[src/rtl/gen_clk_pkg.sv]
// Shared encodings for the clk_8f divider start-up sequencer: FSM states,
// fault cause codes and the widths of the internal counters.
package gen_clk_pkg;

    typedef enum logic [2:0] {
        IDLE  = 3'd0,
        HOLD  = 3'd1,
        WARM  = 3'd2,
        CHECK = 3'd3,
        RUN   = 3'd4,
        FAULT = 3'd5
    } state_t;

    typedef enum logic [1:0] {
        FC_NONE    = 2'd0,
        FC_TIMEOUT = 2'd1,
        FC_PERIOD  = 2'd2,
        FC_PHASE   = 2'd3
    } fault_code_t;

    localparam int             GAP_W   = 4;
    localparam logic [GAP_W-1:0] GAP_MAX = 4'd15;
    localparam int             CNT_W   = 8;

endpackage

[src/rtl/clk_edge_mon.sv]
// Samples one divided clock on clk_8f, detects its edges and measures the
// gap between them with a saturating counter.
module clk_edge_mon
    import gen_clk_pkg::*;
#(
    parameter int HALF = 4
) (
    input  logic clk,
    input  logic rst,
    input  logic clk_in,
    output logic edge_det,
    output logic gap_err,
    output logic missing
);

    logic             q_q, q_d;
    logic             p_q, p_d;
    logic [GAP_W-1:0] gap_q, gap_d;

    // The gap judged at an edge is the count before it reloads to 1.
    always_comb begin
        q_d      = clk_in;
        p_d      = q_q;
        edge_det = q_q ^ p_q;
        gap_d    = gap_q;
        if (edge_det) begin
            gap_d = GAP_W'(1);
        end else if (gap_q != GAP_MAX) begin
            gap_d = gap_q + GAP_W'(1);
        end
        gap_err = edge_det && (gap_q != GAP_W'(HALF));
        missing = !edge_det && (gap_q > GAP_W'(HALF));
    end

    always_ff @(posedge clk or posedge rst) begin
        if (rst) begin
            q_q   <= 1'b0;
            p_q   <= 1'b0;
            gap_q <= '0;
        end else begin
            q_q   <= q_d;
            p_q   <= p_d;
            gap_q <= gap_d;
        end
    end

endmodule

[src/rtl/gen_clk_ctrl.sv]
// Brings the clk_8f divider out of reset, verifies clk_2f/clk_f period and
// alignment, then asserts clk_ok; any deviation latches a sticky fault.
module gen_clk_ctrl
    import gen_clk_pkg::*;
#(
    parameter int HOLD_CYC    = 4,
    parameter int TIMEOUT     = 16,
    parameter int CHECK_EDGES = 3,
    parameter int F_HALF      = 4,
    parameter int F2_HALF     = 2
) (
    input  logic       clk_8f,
    input  logic       rst,
    input  logic       start,
    input  logic       stop,
    input  logic       clear,
    input  logic       clk_2f,
    input  logic       clk_f,
    output logic       div_rst,
    output logic       div_enb,
    output logic       clk_ok,
    output logic       fault,
    output logic [1:0] fault_code,
    output logic [2:0] state
);

    logic f_edge, f_gap_err, f_missing;
    logic f2_edge, f2_gap_err, f2_missing;
    logic f_phase, f_period;

    state_t           state_q, state_d;
    logic [CNT_W-1:0] cyc_q, cyc_d;
    logic [CNT_W-1:0] good_q, good_d;
    fault_code_t      fault_code_q, fault_code_d;
    logic             div_rst_q, div_rst_d;
    logic             div_enb_q, div_enb_d;
    logic             clk_ok_q, clk_ok_d;
    logic             fault_q, fault_d;

    clk_edge_mon #(.HALF(F_HALF)) u_mon_f (
        .clk      (clk_8f),
        .rst      (rst),
        .clk_in   (clk_f),
        .edge_det (f_edge),
        .gap_err  (f_gap_err),
        .missing  (f_missing)
    );

    clk_edge_mon #(.HALF(F2_HALF)) u_mon_f2 (
        .clk      (clk_8f),
        .rst      (rst),
        .clk_in   (clk_2f),
        .edge_det (f2_edge),
        .gap_err  (f2_gap_err),
        .missing  (f2_missing)
    );

    assign f_phase  = f_edge && !f2_edge;
    assign f_period = f_gap_err || f_missing || f2_gap_err || f2_missing;

    always_comb begin
        state_d      = state_q;
        cyc_d        = '0;
        good_d       = good_q;
        fault_code_d = fault_code_q;
        case (state_q)
            IDLE: begin
                if (start && !stop) state_d = HOLD;
            end
            HOLD: begin
                if (stop) begin
                    state_d = IDLE;
                end else if (cyc_q == CNT_W'(HOLD_CYC - 1)) begin
                    state_d = WARM;
                end else begin
                    cyc_d = cyc_q + CNT_W'(1);
                end
            end
            WARM: begin
                if (stop) begin
                    state_d = IDLE;
                end else if (f_edge) begin
                    if (f2_edge) begin
                        state_d = CHECK;
                        good_d  = '0;
                    end else begin
                        state_d      = FAULT;
                        fault_code_d = FC_PHASE;
                    end
                end else if (cyc_q == CNT_W'(TIMEOUT - 1)) begin
                    state_d      = FAULT;
                    fault_code_d = FC_TIMEOUT;
                end else begin
                    cyc_d = cyc_q + CNT_W'(1);
                end
            end
            CHECK, RUN: begin
                // Phase errors outrank period errors when both appear at once.
                if (stop) begin
                    state_d = IDLE;
                end else if (f_phase) begin
                    state_d      = FAULT;
                    fault_code_d = FC_PHASE;
                end else if (f_period) begin
                    state_d      = FAULT;
                    fault_code_d = FC_PERIOD;
                end else if (f_edge && (state_q == CHECK)) begin
                    good_d = good_q + CNT_W'(1);
                    if (good_q == CNT_W'(CHECK_EDGES - 1)) state_d = RUN;
                end
            end
            FAULT: begin
                if (clear) begin
                    state_d      = IDLE;
                    fault_code_d = FC_NONE;
                end
            end
            default: begin
                state_d      = IDLE;
                fault_code_d = FC_NONE;
            end
        endcase

        // Outputs follow the state being entered so they register with it.
        div_rst_d = 1'b1;
        div_enb_d = 1'b0;
        clk_ok_d  = 1'b0;
        fault_d   = 1'b0;
        case (state_d)
            WARM, CHECK: begin
                div_rst_d = 1'b0;
                div_enb_d = 1'b1;
            end
            RUN: begin
                div_rst_d = 1'b0;
                div_enb_d = 1'b1;
                clk_ok_d  = 1'b1;
            end
            FAULT: begin
                fault_d = 1'b1;
            end
            default: begin
                div_rst_d = 1'b1;
            end
        endcase
    end

    always_ff @(posedge clk_8f or posedge rst) begin
        if (rst) begin
            state_q      <= IDLE;
            cyc_q        <= '0;
            good_q       <= '0;
            fault_code_q <= FC_NONE;
            div_rst_q    <= 1'b1;
            div_enb_q    <= 1'b0;
            clk_ok_q     <= 1'b0;
            fault_q      <= 1'b0;
        end else begin
            state_q      <= state_d;
            cyc_q        <= cyc_d;
            good_q       <= good_d;
            fault_code_q <= fault_code_d;
            div_rst_q    <= div_rst_d;
            div_enb_q    <= div_enb_d;
            clk_ok_q     <= clk_ok_d;
            fault_q      <= fault_d;
        end
    end

    assign div_rst    = div_rst_q;
    assign div_enb    = div_enb_q;
    assign clk_ok     = clk_ok_q;
    assign fault      = fault_q;
    assign fault_code = fault_code_q;
    assign state      = state_q;

endmodule

[config.mk]
export PLATFORM = ihp-sg13g2
export DESIGN_NAME = gen_clk_ctrl
export DESIGN_NICKNAME = d
export VERILOG_FILES = /design/src/rtl/gen_clk_pkg.sv /design/src/rtl/clk_edge_mon.sv /design/src/rtl/gen_clk_ctrl.sv
export SDC_FILE = /design/constraint.sdc
export NUM_CORES = 1
export LEC_CHECK = 0
export ABC_AREA = 1
export BUFFER_PORTS_ARGS = -buffer_cell sg13g2_buf_2
export CORE_MARGIN = 25
export CORE_UTILIZATION = 45
export CTS_CLUSTER_DIAMETER = 80
export DETAILED_ROUTE_END_ITERATION = 8
export GPL_TIMING_DRIVEN = 0
export PLACE_DENSITY = 0.67
export SKIP_LAST_GASP = 1
export SYNTH_ARGS = -nofsm -noshare
export SYNTH_HDL_FRONTEND = slang
export SYNTH_SLANG_ARGS = --single-unit
[constraint.sdc]
create_clock -name clk_8f -period 1.75 [get_ports clk_8f]
set_input_delay 0.35 -clock clk_8f [delete_from_list [all_inputs] [get_ports clk_8f]]
set_output_delay 0.35 -clock clk_8f [all_outputs]
set_load 0.05 [all_outputs]
==> summary.txt, run 1 <==
Status - complete, no violations
Slowest-stage cell, CP - dfrbpq_1
Syn Nets - 242
CP Cell Sequence - xnor2_1 -> buf_2 -> inv_1 -> nand2_1 -> nor2_1 -> a21oi_2 -> nor2_2 -> buf_8 -> buf_1 -> nand3b_1 -> o21ai_1
Final core utilization - 52.9%
RSZ-0062 raised after global routing - no
DP HPWL - 3970 µm
Drt drc - 0
Gr usage total - 4.06%
Largest net degree at the start of global routing - 9
Inserted Clock Buffers - 9
Clk slew on worst S/H paths - 0.04 ns
Pre-antenna DRT Iters - 4
Number of global-route vias before repair - 1,571
Clock Path Buffers - 2
Cell taking the most area after synthesis - dfrbpq_1
H-tree depth - 3
FF+latch area - 1810 µm²
Initial Util - 47.5%
CP Data Required Time - 1.84 ns
Register bit total from synthesis - 37
HP Class - in -> reg
Delay-heaviest family, CP - buffers and inverters
Fmax - 0.656 GHz
Final antenna-violating net count - 0
# clock sinks - 37
Top cells by area, synth - dfrbpq_1, nand2_1, inv_1
Sequential share of the synthesized area - 53.1%
I/O Buffers - 15
Die ar. - 18,800 µm²
Final TNS setup - 0 ns
Die X - 137 µm
Final hold vios - 0
Gate power share - 8.2%
Core area - 7190 µm²
Max Cap Viol - 0
Startpoint types - flip-flop
Antenna violations before repair - 0
Crit-path max cell delay - 0.18 ns
Min Clock Period, post-route - 1.52 ns
Final WL - 5310 µm
Multi-input gate area - 1350 µm²
CTS tree - done
Syn avg cell area - 14.5 µm²
Period utilisation layout - 87.1%
1st-iter DRT viols - 91
Final Setup Violations - 0
# IOs - 16
Static Leak - 226 nW
Clk root buf - buf_4
Worst setup path class - reg -> reg
Yosys warns - 1
CP endpoint kind - flip-flop
# fillers - 422
Buffers and inverters on the worst path - 4
Switching Share - 17.0%
Cell Area, Synth - 3410 µm²
Clock Latency Late Sink - 0.23 ns
Placed Area - 3620 µm²
Vias per cell - 5.78
Global route overflow - 0
P_int - 0.00143 W
DR vias - 1,596
WL/cell - 19.3 µm
Clock share of power - 22.0%
Worst IR Drop VDD - 0.00365 V
First-pass GRT wire length - 8900 µm
Slew @ Worst Pin - 0.228 ns
Diodes inserted - 0
Wire length on Metal4 - 99 µm
Cell Pwr Density - 454 nW/µm²
Critical Path Fanout Max - 8
Metal3 Routed Length - 2420 µm
Nets@finish - 282
Relative slew slack - 90.9%
Switching power - 0.000294 W
Final Cell Area - 3800 µm²
Arrival @ worst endpoint - 1.61 ns
WL Metal2 - 2780 µm
Synth-to-layout area growth - 11.4%
CTS Hold Buffers Added - 0
Share of layout cells above drive strength 1 - 13.0%
Library cells used by synthesis - 24
Row cnt - 22
Sequential share of power - 69.8%
Top-area cell type share of the netlist area - 53.1%
DIE HEIGHT - 137 µm
Mapped Cells - 235
GPL Wtd Cong - 0.476
Final worst clock skew - 0.00401 ns
Slew Limit Fails - 0
N_taps - 0
Max-fanout violation count - 0
-- cells by family after synthesis --
group                     share of synthesized area (%)
and+or+nand+nor                                    26.8
buffers and inverters                              7.44
AOI/OAI and AO/OA                                  11.4
DFF                                                53.1
xor gates and xnor gates                           1.28
-- power groups by stage --
stage / Combinational (W) / Sequential [W] / Clock (W)
after floorplan: 0.0000988 / 0.00122 / 0
after global placement: 0.000130 / 0.00122 / 0
after global routing: 0.000161 / 0.00121 / 0.000428
after detailed placement: 0.000135 / 0.00122 / 0
final: 0.000142 / 0.00120 / 0.000380
after CTS: 0.000136 / 0.00120 / 0.000391
-- cells in the final DEF (no fill, tap or decap) --
cell type / count
inv_1: 44
nand2_1: 43
dfrbpq_1: 37
nor2_1: 23
a21oi_1: 19
o21ai_1: 19
buf_2: 17
nand3_1: 13
buf_1: 12
nor3_1: 9
nor2b_1: 9
buf_4: 9
nor2_2: 3
xnor2_1: 2
nand2b_1: 2
a21oi_2: 2
nand4_1: 2
nand3b_1: 2
nand2_2: 1
nand2b_2: 1
nor2b_2: 1
inv_2: 1
buf_8: 1
nor4_1: 1
a221oi_1: 1
or2_1: 1
xor2_1: 1
-- what timing repair did --
item | in CTS | in global routing
setup endpoints to repair | 0 | 5
hold endpoints to repair | 0 | 0
resized for setup | 0 | 1
setup buffers | 0 | 5
-- cell usage after synthesis (all sizes together) --
library cell / n
a21oi: 21
a221oi: 1
buf: 1
dfrbpq: 37
inv: 42
nand2: 44
nand2b: 3
nand3: 13
nand3b: 2
nand4: 2
nor2: 26
nor2b: 10
nor3: 9
nor4: 1
o21ai: 19
or2: 1
xnor2: 2
xor2: 1
-- registers in the layout, indices dropped and copies added (netlist names), 2 cells and up --
name            cells
state               3
good_q              8
fault_code          2
u_mon_f2.gap_q      4
u_mon_f.gap_q       4
cyc_q               8
-- per-layer routing --
layer / vias to the layer above / part of all wire, % / global-route usage, %
Metal1: 862 / - / -
Metal2: 698 / 52 / 10.1
Metal3: 32 / 46 / 6.54
Metal4: 4 / 1.9 / 0
Metal5: - / 0.26 / 0
-- path summary, 6_finish.rpt --
check                                   from  cells after the start      endpoint  slack [ns]
worst max-delay path             u_mon_f.p_d                     11     good_q[5]        0.23
worst min-delay path                  clk_2f                      1  u_mon_f2.p_d        0.21
worst max register to register   u_mon_f.p_d                     11     good_q[5]        0.23
worst min register to register  u_mon_f2.p_d                      0  u_mon_f2.p_q        0.21
max in group asynchronous                rst                      5      state[1]        0.68
min in group asynchronous                rst                      3      cyc_q[2]        0.51
-- metrics by stage --
step	cells	setup slack, ns	hold WS (ns)	power, W
after floorplan	235	0.416	0.202	0.00131
after global placement	250	0.222	0.205	0.00135
after detailed placement	259	0.0525	0.207	0.00135
after CTS	271	0.0361	0.202	0.00173
after global routing	276	0.0885	0.187	0.00180
final	276	0.226	0.210	0.00173
-- cell type report --
type | count | area share, %
Clock inverter | 3 | 0.429
Multi-Input combinational cell | 155 | 35.4
Timing Repair Buffer | 29 | 6.35
Clock buffer | 9 | 3.44
Buffer | 1 | 0.620
Sequential cell | 37 | 47.7
Inverter | 42 | 6.06
No activity file was read; power rests on OpenSTA's default activity.
==> inputs of run 2 (changes only) <==
--- a/config.mk
+++ b/config.mk
@@ -6,13 +6,13 @@
 export NUM_CORES = 1
 export LEC_CHECK = 0
 export ABC_AREA = 1
-export BUFFER_PORTS_ARGS = -buffer_cell sg13g2_buf_2
 export CORE_MARGIN = 25
 export CORE_UTILIZATION = 45
 export CTS_CLUSTER_DIAMETER = 80
 export DETAILED_ROUTE_END_ITERATION = 8
+export DONT_BUFFER_PORTS = 1
 export GPL_TIMING_DRIVEN = 0
-export PLACE_DENSITY = 0.67
+export PLACE_DENSITY = 0.65
 export SKIP_LAST_GASP = 1
 export SYNTH_ARGS = -nofsm -noshare
 export SYNTH_HDL_FRONTEND = slang
==> run 2 against run 1 <==
Global-route usage is 0.057 points higher. Critical path depth unchanged. Maximum frequency shrank 0.68%. Die area unchanged. Largest cell class unchanged.
==> summary.txt, run 2 (synthesis gave the netlist of run 1 again) <==
Gate power share - 7.2% (-1.0 points)
Inserted Clock Buffers - 9 (unchanged)
Clock Latency Late Sink - 0.23 ns (about the same)
WL Metal2 - 2590 µm (-6.9%)
Worst Hold Endpoint - u_mon_f.p_d
Switching power - 0.000291 W (-1.0%)
Final WS setup - 0.216 ns (-0.0104 ns)
Synth-to-layout area growth - 6.48%
# fillers - 447 (+5.9%)
Final core utilization - 50.6% (-2.3 points)
Biggest regs - cyc_q (8), good_q (8)
Sequential share of power - 70.5% (+0.7 points)
Worst R2R Path Depth - 11 (unchanged)
Slew @ Worst Pin - 0.296 ns (+0.0677 ns)
CP Data Required Time - 1.85 ns (about the same)
RSZ-0062 raised after global routing - no
Critical Path Fanout Max - 8 (unchanged)
Slew Limit Fails - 0 (unchanged)
Reg2reg start - u_mon_f.p_d
Clock share of power - 22.3% (+0.3 points)
Final TNS setup - 0 ns (unchanged)
Startpoint types - flip-flop
Final Non-Filler Cells - 257 (-6.9%)
GPL Wtd Cong - 0.481 (+1.2%)
Worst hold path stage count - 0 (-1)
Status - complete, no violations
Final Setup Violations - 0 (unchanged)
DIE HEIGHT - 137 µm (unchanged)
Min Clock Period, post-route - 1.53 ns (+0.0104 ns)
Gr usage total - 4.12% (+0.057 points)
Global route overflow - 0 (unchanged)
Switching Share - 17.0% (-0.063 points)
Wire length on Metal4 - 54 µm (-45%)
Fmax - 0.652 GHz (-0.68%)
DR vias - 1,482 (-7.1%)
Final worst clock skew - 0.00504 ns (+0.00103 ns)
N_taps - 0 (unchanged)
Row cnt - 22 (unchanged)
Capturing point of the worst reg2reg path - good_q[5]
Largest net degree at the start of global routing - 9 (unchanged)
Diodes inserted - 0 (unchanged)
Share of layout cells above drive strength 1 - 7.78% (-5.3 points)
I/O Buffers - 0 (-15)
P_int - 0.00142 W (-0.59%)
Relative slew slack - 88.2% (-2.7 points)
Die ar. - 18,800 µm² (unchanged)
First-pass GRT wire length - 8840 µm (-0.65%)
Worst IR Drop VDD - 0.00459 V (+26%)
Final hold vios - 0 (unchanged)
Tot Pwr - 0.00171 W (-0.66%)
Number of global-route vias before repair - 1,576 (+0.32%)
# IOs - 16 (unchanged)
Most common cell after layout, fill and taps aside - inv_1
Final antenna-violating net count - 0 (unchanged)
Clk root buf - buf_4
# clock sinks - 37 (unchanged)
Crit-path max cell delay - 0.19 ns (about the same)
H-tree depth - 3 (unchanged)
Slowest-stage cell, CP - dfrbpq_1
Max Cap Viol - 0 (unchanged)
CP Cell Sequence - xnor2_1 -> buf_1 -> inv_1 -> nand2_1 -> nor2_1 -> a21oi_2 -> nor2_2 -> buf_8 -> buf_1 -> nand3b_1 -> o21ai_1
Setup slack, reg-to-reg - 0.22 ns (about the same)
CTS tree - done
HP Class - in -> reg
Clock Path Buffers - 2 (unchanged)
Placed Instances - 244 (-5.8%)
Worst setup path class - reg -> reg
Cell Pwr Density - 471 nW/µm² (+3.9%)
Most common cell on crit path - buf_1
Hold_sp - clk_f
Pre-antenna DRT Iters - 4 (unchanged)
Period utilisation layout - 87.7% (+0.60 points)
1st-iter DRT viols - 85 (-6.6%)
Core area - 7190 µm² (unchanged)
Static Leak - 229 nW (+1.7%)
Drt drc - 0 (unchanged)
Setup WS pre-CTS - 0.0370 ns (-0.0156 ns)
Clk slew on worst S/H paths - 0.04 ns (about the same)
Arrival @ worst endpoint - 1.63 ns (+0.02 ns)
Initial Util - 47.5% (unchanged)
Max-fanout violation count - 0 (unchanged)
Commonest non-fill, non-tap cells in the layout - inv_1, nand2_1, dfrbpq_1
DP HPWL - 3920 µm (-1.4%)
Die X - 137 µm (unchanged)
Antenna violations before repair - 0 (unchanged)
Nets@finish - 263 (-6.7%)
Metal3 Routed Length - 2490 µm (+2.7%)
WL/cell - 20.0 µm (+3.7%)
Vias per cell - 5.77 (-0.28%)
Final WL - 5130 µm (-3.5%)
CP endpoint kind - flip-flop
-- run 2: cell types whose count changed in the layout (fill, tap and decap cells not counted), sizes merged --
cell / delta
buf: -19
-- run 2: worst max-delay path by stage --
stage / cells past startpoint / from / slack [ns] / endpoint
2_1_floorplan: 10 / state[1] / 0.42 / div_enb
3_3_place_gp: 10 / state[1] / 0.12 / div_rst
3_5_place_dp: 10 / state[1] / 0.04 / good_q[3]
4_1_cts: 10 / state[1] / 0.02 / good_q[3]
5_1_grt: 10 / state[1] / 0.02 / div_rst
6_report: 11 / u_mon_f.p_d / 0.22 / good_q[5]
-- run 2: worst max-delay path, delay by kind of cell (launching register included) --
kind                      cells  cell delay, ns
AOI/OAI and AO/OA             2            0.11
and+or+nand+nor               4            0.44
xor gates and xnor gates      1            0.13
buffers and inverters         4            0.54
DFF                           1            0.19
-- run 2: area by class of cell --
type | instances | area, µm² | area share, %
inverter | 42 | 230 | 6.34
sequential | 37 | 1810 | 49.9
timing repair buffer | 10 | 72.6 | 2.00
multi-input combinational | 155 | 1350 | 37.1
clock buffer | 9 | 131 | 3.59
clock inverter | 3 | 16.3 | 0.449
buffer | 1 | 23.6 | 0.649
-- run 2: routing by layer --
metal	global-route usage, %	share of wire [%]
Metal5	0	0
Metal4	0	1.1
Metal3	7.39	49
Metal2	9.28	50
-- run 2: per-stage QoR --
stage | instance area (µm²) | hold WS (ns)
after global routing | 3640 | 0.121
after global placement | 3410 | 0.205
after floorplan | 3410 | 0.202
final | 3640 | 0.151
after CTS | 3630 | 0.141
after detailed placement | 3480 | 0.208
-- run 2: power groups by stage --
stage / Combinational [W] / Clock (W) / Sequential, W
3_3_place_gp: 0.000118 / 0 / 0.00122
3_5_place_dp: 0.000123 / 0 / 0.00122
6_report: 0.000123 / 0.000382 / 0.00121
2_1_floorplan: 0.0000988 / 0 / 0.00122
5_1_grt: 0.000142 / 0.000428 / 0.00121
4_1_cts: 0.000124 / 0.000396 / 0.00121
-- run 2: repair_timing --
action                     in CTS  in global routing
gates resized for setup         0                  1
setup buffers                   0                  1
hold buffers                    0                  0
setup endpoints to repair       0                  8
==> inputs of run 3 (changes only) <==
==> constraint.sdc (replaced) <==
create_clock -name clk_8f -period 1.5 [get_ports clk_8f]
set_input_delay 0.075 -clock clk_8f [delete_from_list [all_inputs] [get_ports clk_8f]]
set_output_delay 0.075 -clock clk_8f [all_outputs]
set_load 0.05 [all_outputs]
==> run 3 against run 2 <==
Clock skew barely moved. Combinational power rose by 31%. Sequential power rose by 17%. Sequential share of layout area fell by 1.7 points. Largest cell class unchanged. Via count rose by 0.88%. Setup slack got worse by 0.078 ns. Design area rose by 3.7%. First-iteration DRC count fell by 22%. Wire length rose by 3.0%.
==> summary.txt, run 3 (synthesis gave the netlist of run 1 again) <==
DIE HEIGHT - 137 µm (unchanged)
Worst setup path class - reg -> reg
Clock Latency Late Sink - 0.22 ns (about the same)
Worst hold path stage count - 3 (+3)
Slew Limit Fails - 0 (unchanged)
Most common cell after layout, fill and taps aside - inv_1
Min Clock Period, post-route - 1.36 ns (-0.172 ns)
DR vias - 1,495 (+0.88%)
Largest net degree at the start of global routing - 9 (unchanged)
HP Class - in -> reg
Initial Util - 47.5% (unchanged)
Final WS setup - 0.138 ns (-0.0780 ns)
Arrival @ worst endpoint - 1.46 ns (-0.17 ns)
Gr usage total - 4.13% (+0.010 points)
Period utilisation layout - 90.8% (+3.1 points)
Vias per cell - 5.60 (-2.9%)
H-tree depth - 3 (unchanged)
Fmax - 0.734 GHz (+13%)
Final hold vios - 0 (unchanged)
Clock Path Buffers - 2 (unchanged)
Startpoint types - flip-flop
WL Metal2 - 2720 µm (+5.1%)
DP HPWL - 3920 µm (unchanged)
Slew @ Worst Pin - 0.251 ns (-0.0446 ns)
Synth-to-layout area growth - 10.4%
# clock sinks - 37 (unchanged)
Global route overflow - 0 (unchanged)
1st-iter DRT viols - 66 (-22%)
Max-fanout violation count - 0 (unchanged)
Max Cap Viol - 0 (unchanged)
Biggest regs - cyc_q (8), good_q (8)
Clk slew on worst S/H paths - 0.04 ns (about the same)
First-pass GRT wire length - 8960 µm (+1.3%)
Core area - 7190 µm² (unchanged)
Wire length on Metal4 - 21 µm (-61%)
Row cnt - 22 (unchanged)
Status - complete, no violations
Final Cell Area - 3770 µm² (+3.7%)
Placed Area - 3480 µm² (unchanged)
Final antenna-violating net count - 0 (unchanged)
Nets@finish - 273 (+3.8%)
RSZ-0062 raised after global routing - no
Drt drc - 0 (unchanged)
CP Data Required Time - 1.60 ns (-0.25 ns)
Number of global-route vias before repair - 1,595 (+1.2%)
N_taps - 0 (unchanged)
# IOs - 16 (unchanged)
Inserted Clock Buffers - 9 (unchanged)
Cell Pwr Density - 534 nW/µm² (+13%)
Final Setup Violations - 0 (unchanged)
Final WL - 5280 µm (+3.0%)
Worst R2R Path Depth - 11 (unchanged)
WL/cell - 19.8 µm (-0.87%)
Share of layout cells above drive strength 1 - 11.6% (+3.8 points)
Pre-antenna DRT Iters - 4 (unchanged)
Static Leak - 224 nW (-2.5%)
GPL Wtd Cong - 0.481 (unchanged)
CP endpoint kind - flip-flop
I/O Buffers - 0 (unchanged)
Die X - 137 µm (unchanged)
Setup WS pre-CTS - -0.213 ns (-0.250 ns)
# fillers - 439 (-1.8%)
Worst IR Drop VDD - 0.00566 V (+23%)
Diodes inserted - 0 (unchanged)
Commonest non-fill, non-tap cells in the layout - inv_1, nand2_1, dfrbpq_1
Relative slew slack - 90.0% (+1.8 points)
Critical Path Fanout Max - 8 (unchanged)
Metal3 Routed Length - 2540 µm (+2.2%)
Clk root buf - buf_4
CTS tree - done
Die ar. - 18,800 µm² (unchanged)
Antenna violations before repair - 0 (unchanged)
Final worst clock skew - 0.00492 ns (-0.000118 ns)
==> run 3: final timing paths <==
| path | slack, ns | end | startpoint |
|---|---|---|---|
| min in group asynchronous | 0.18 | cyc_q[3] | rst |
| max in group asynchronous | 0.77 | clk_ok | rst |
| setup reg to reg | 0.14 | good_q[5] | u_mon_f.p_d |
| hold / removal | 0.06 | state[2] | clear |
| hold reg to reg | 0.22 | u_mon_f2.p_q | u_mon_f2.p_d |
| setup / recovery | 0.14 | good_q[5] | u_mon_f.p_d |
==> run 3: final cells by class <==
class	count	area [µm²]	share of cell area (%)
Buffer	1	23.6	0.626
Clock buffer	9	131	3.46
Clock inverter	3	16.3	0.433
Inverter	42	232	6.16
Multi-Input combinational cell	155	1360	36.2
Sequential cell	37	1820	48.2
Timing Repair Buffer	20	185	4.91
==> run 3: where the power goes <==
group	internal (W)	switching, W	total (W)
Sequential	0.00138	0.0000308	0.00141
Clock	0.000225	0.000216	0.000442
Combinational	0.0000661	0.0000949	0.000161
==> run 3: critical path: stages, from the launching register on <==
cell and delay (ns):
dfrbpq_1 0.19, xnor2_1 0.13, buf_4 0.16, nor2_2 0.04, nor2_2 0.07, nor2b_2 0.14, a21oi_2 0.07, nor2_2 0.09
buf_8 0.09, buf_2 0.12, nand3b_1 0.10, o21ai_1 0.05
==> run 3: metal layers <==
metal	vias to the layer above	part of all wire (%)	GRT usage, %
Metal1	843	-	-
Metal2	643	51	9.21
Metal4	0	0.40	0
Metal5	-	0	0
Metal3	9	48	7.48
==> run 3: what timing repair did <==
item	4_1_cts	5_1_grt
resized for setup	2	9
setup endpoints to repair	9	12
endpoints found under the hold margin	6	0
hold buffers	3	0
setup buffers	2	6
pin swaps	2	2
==> run 3: metrics by stage <==
stage	util (%)	total power, W	TNS [ns]	instances	hold WS [ns]
5_1_grt	52.5	0.00210	0	267	0.0526
2_1_floorplan	-	0.00153	0	235	0.107
3_5_place_dp	48.4	0.00157	-1.43	244	0.108
3_3_place_gp	47.5	0.00156	-0.398	235	0.108
4_1_cts	51.4	0.00202	0	261	0.0391
6_report	52.5	0.00201	0	267	0.0604
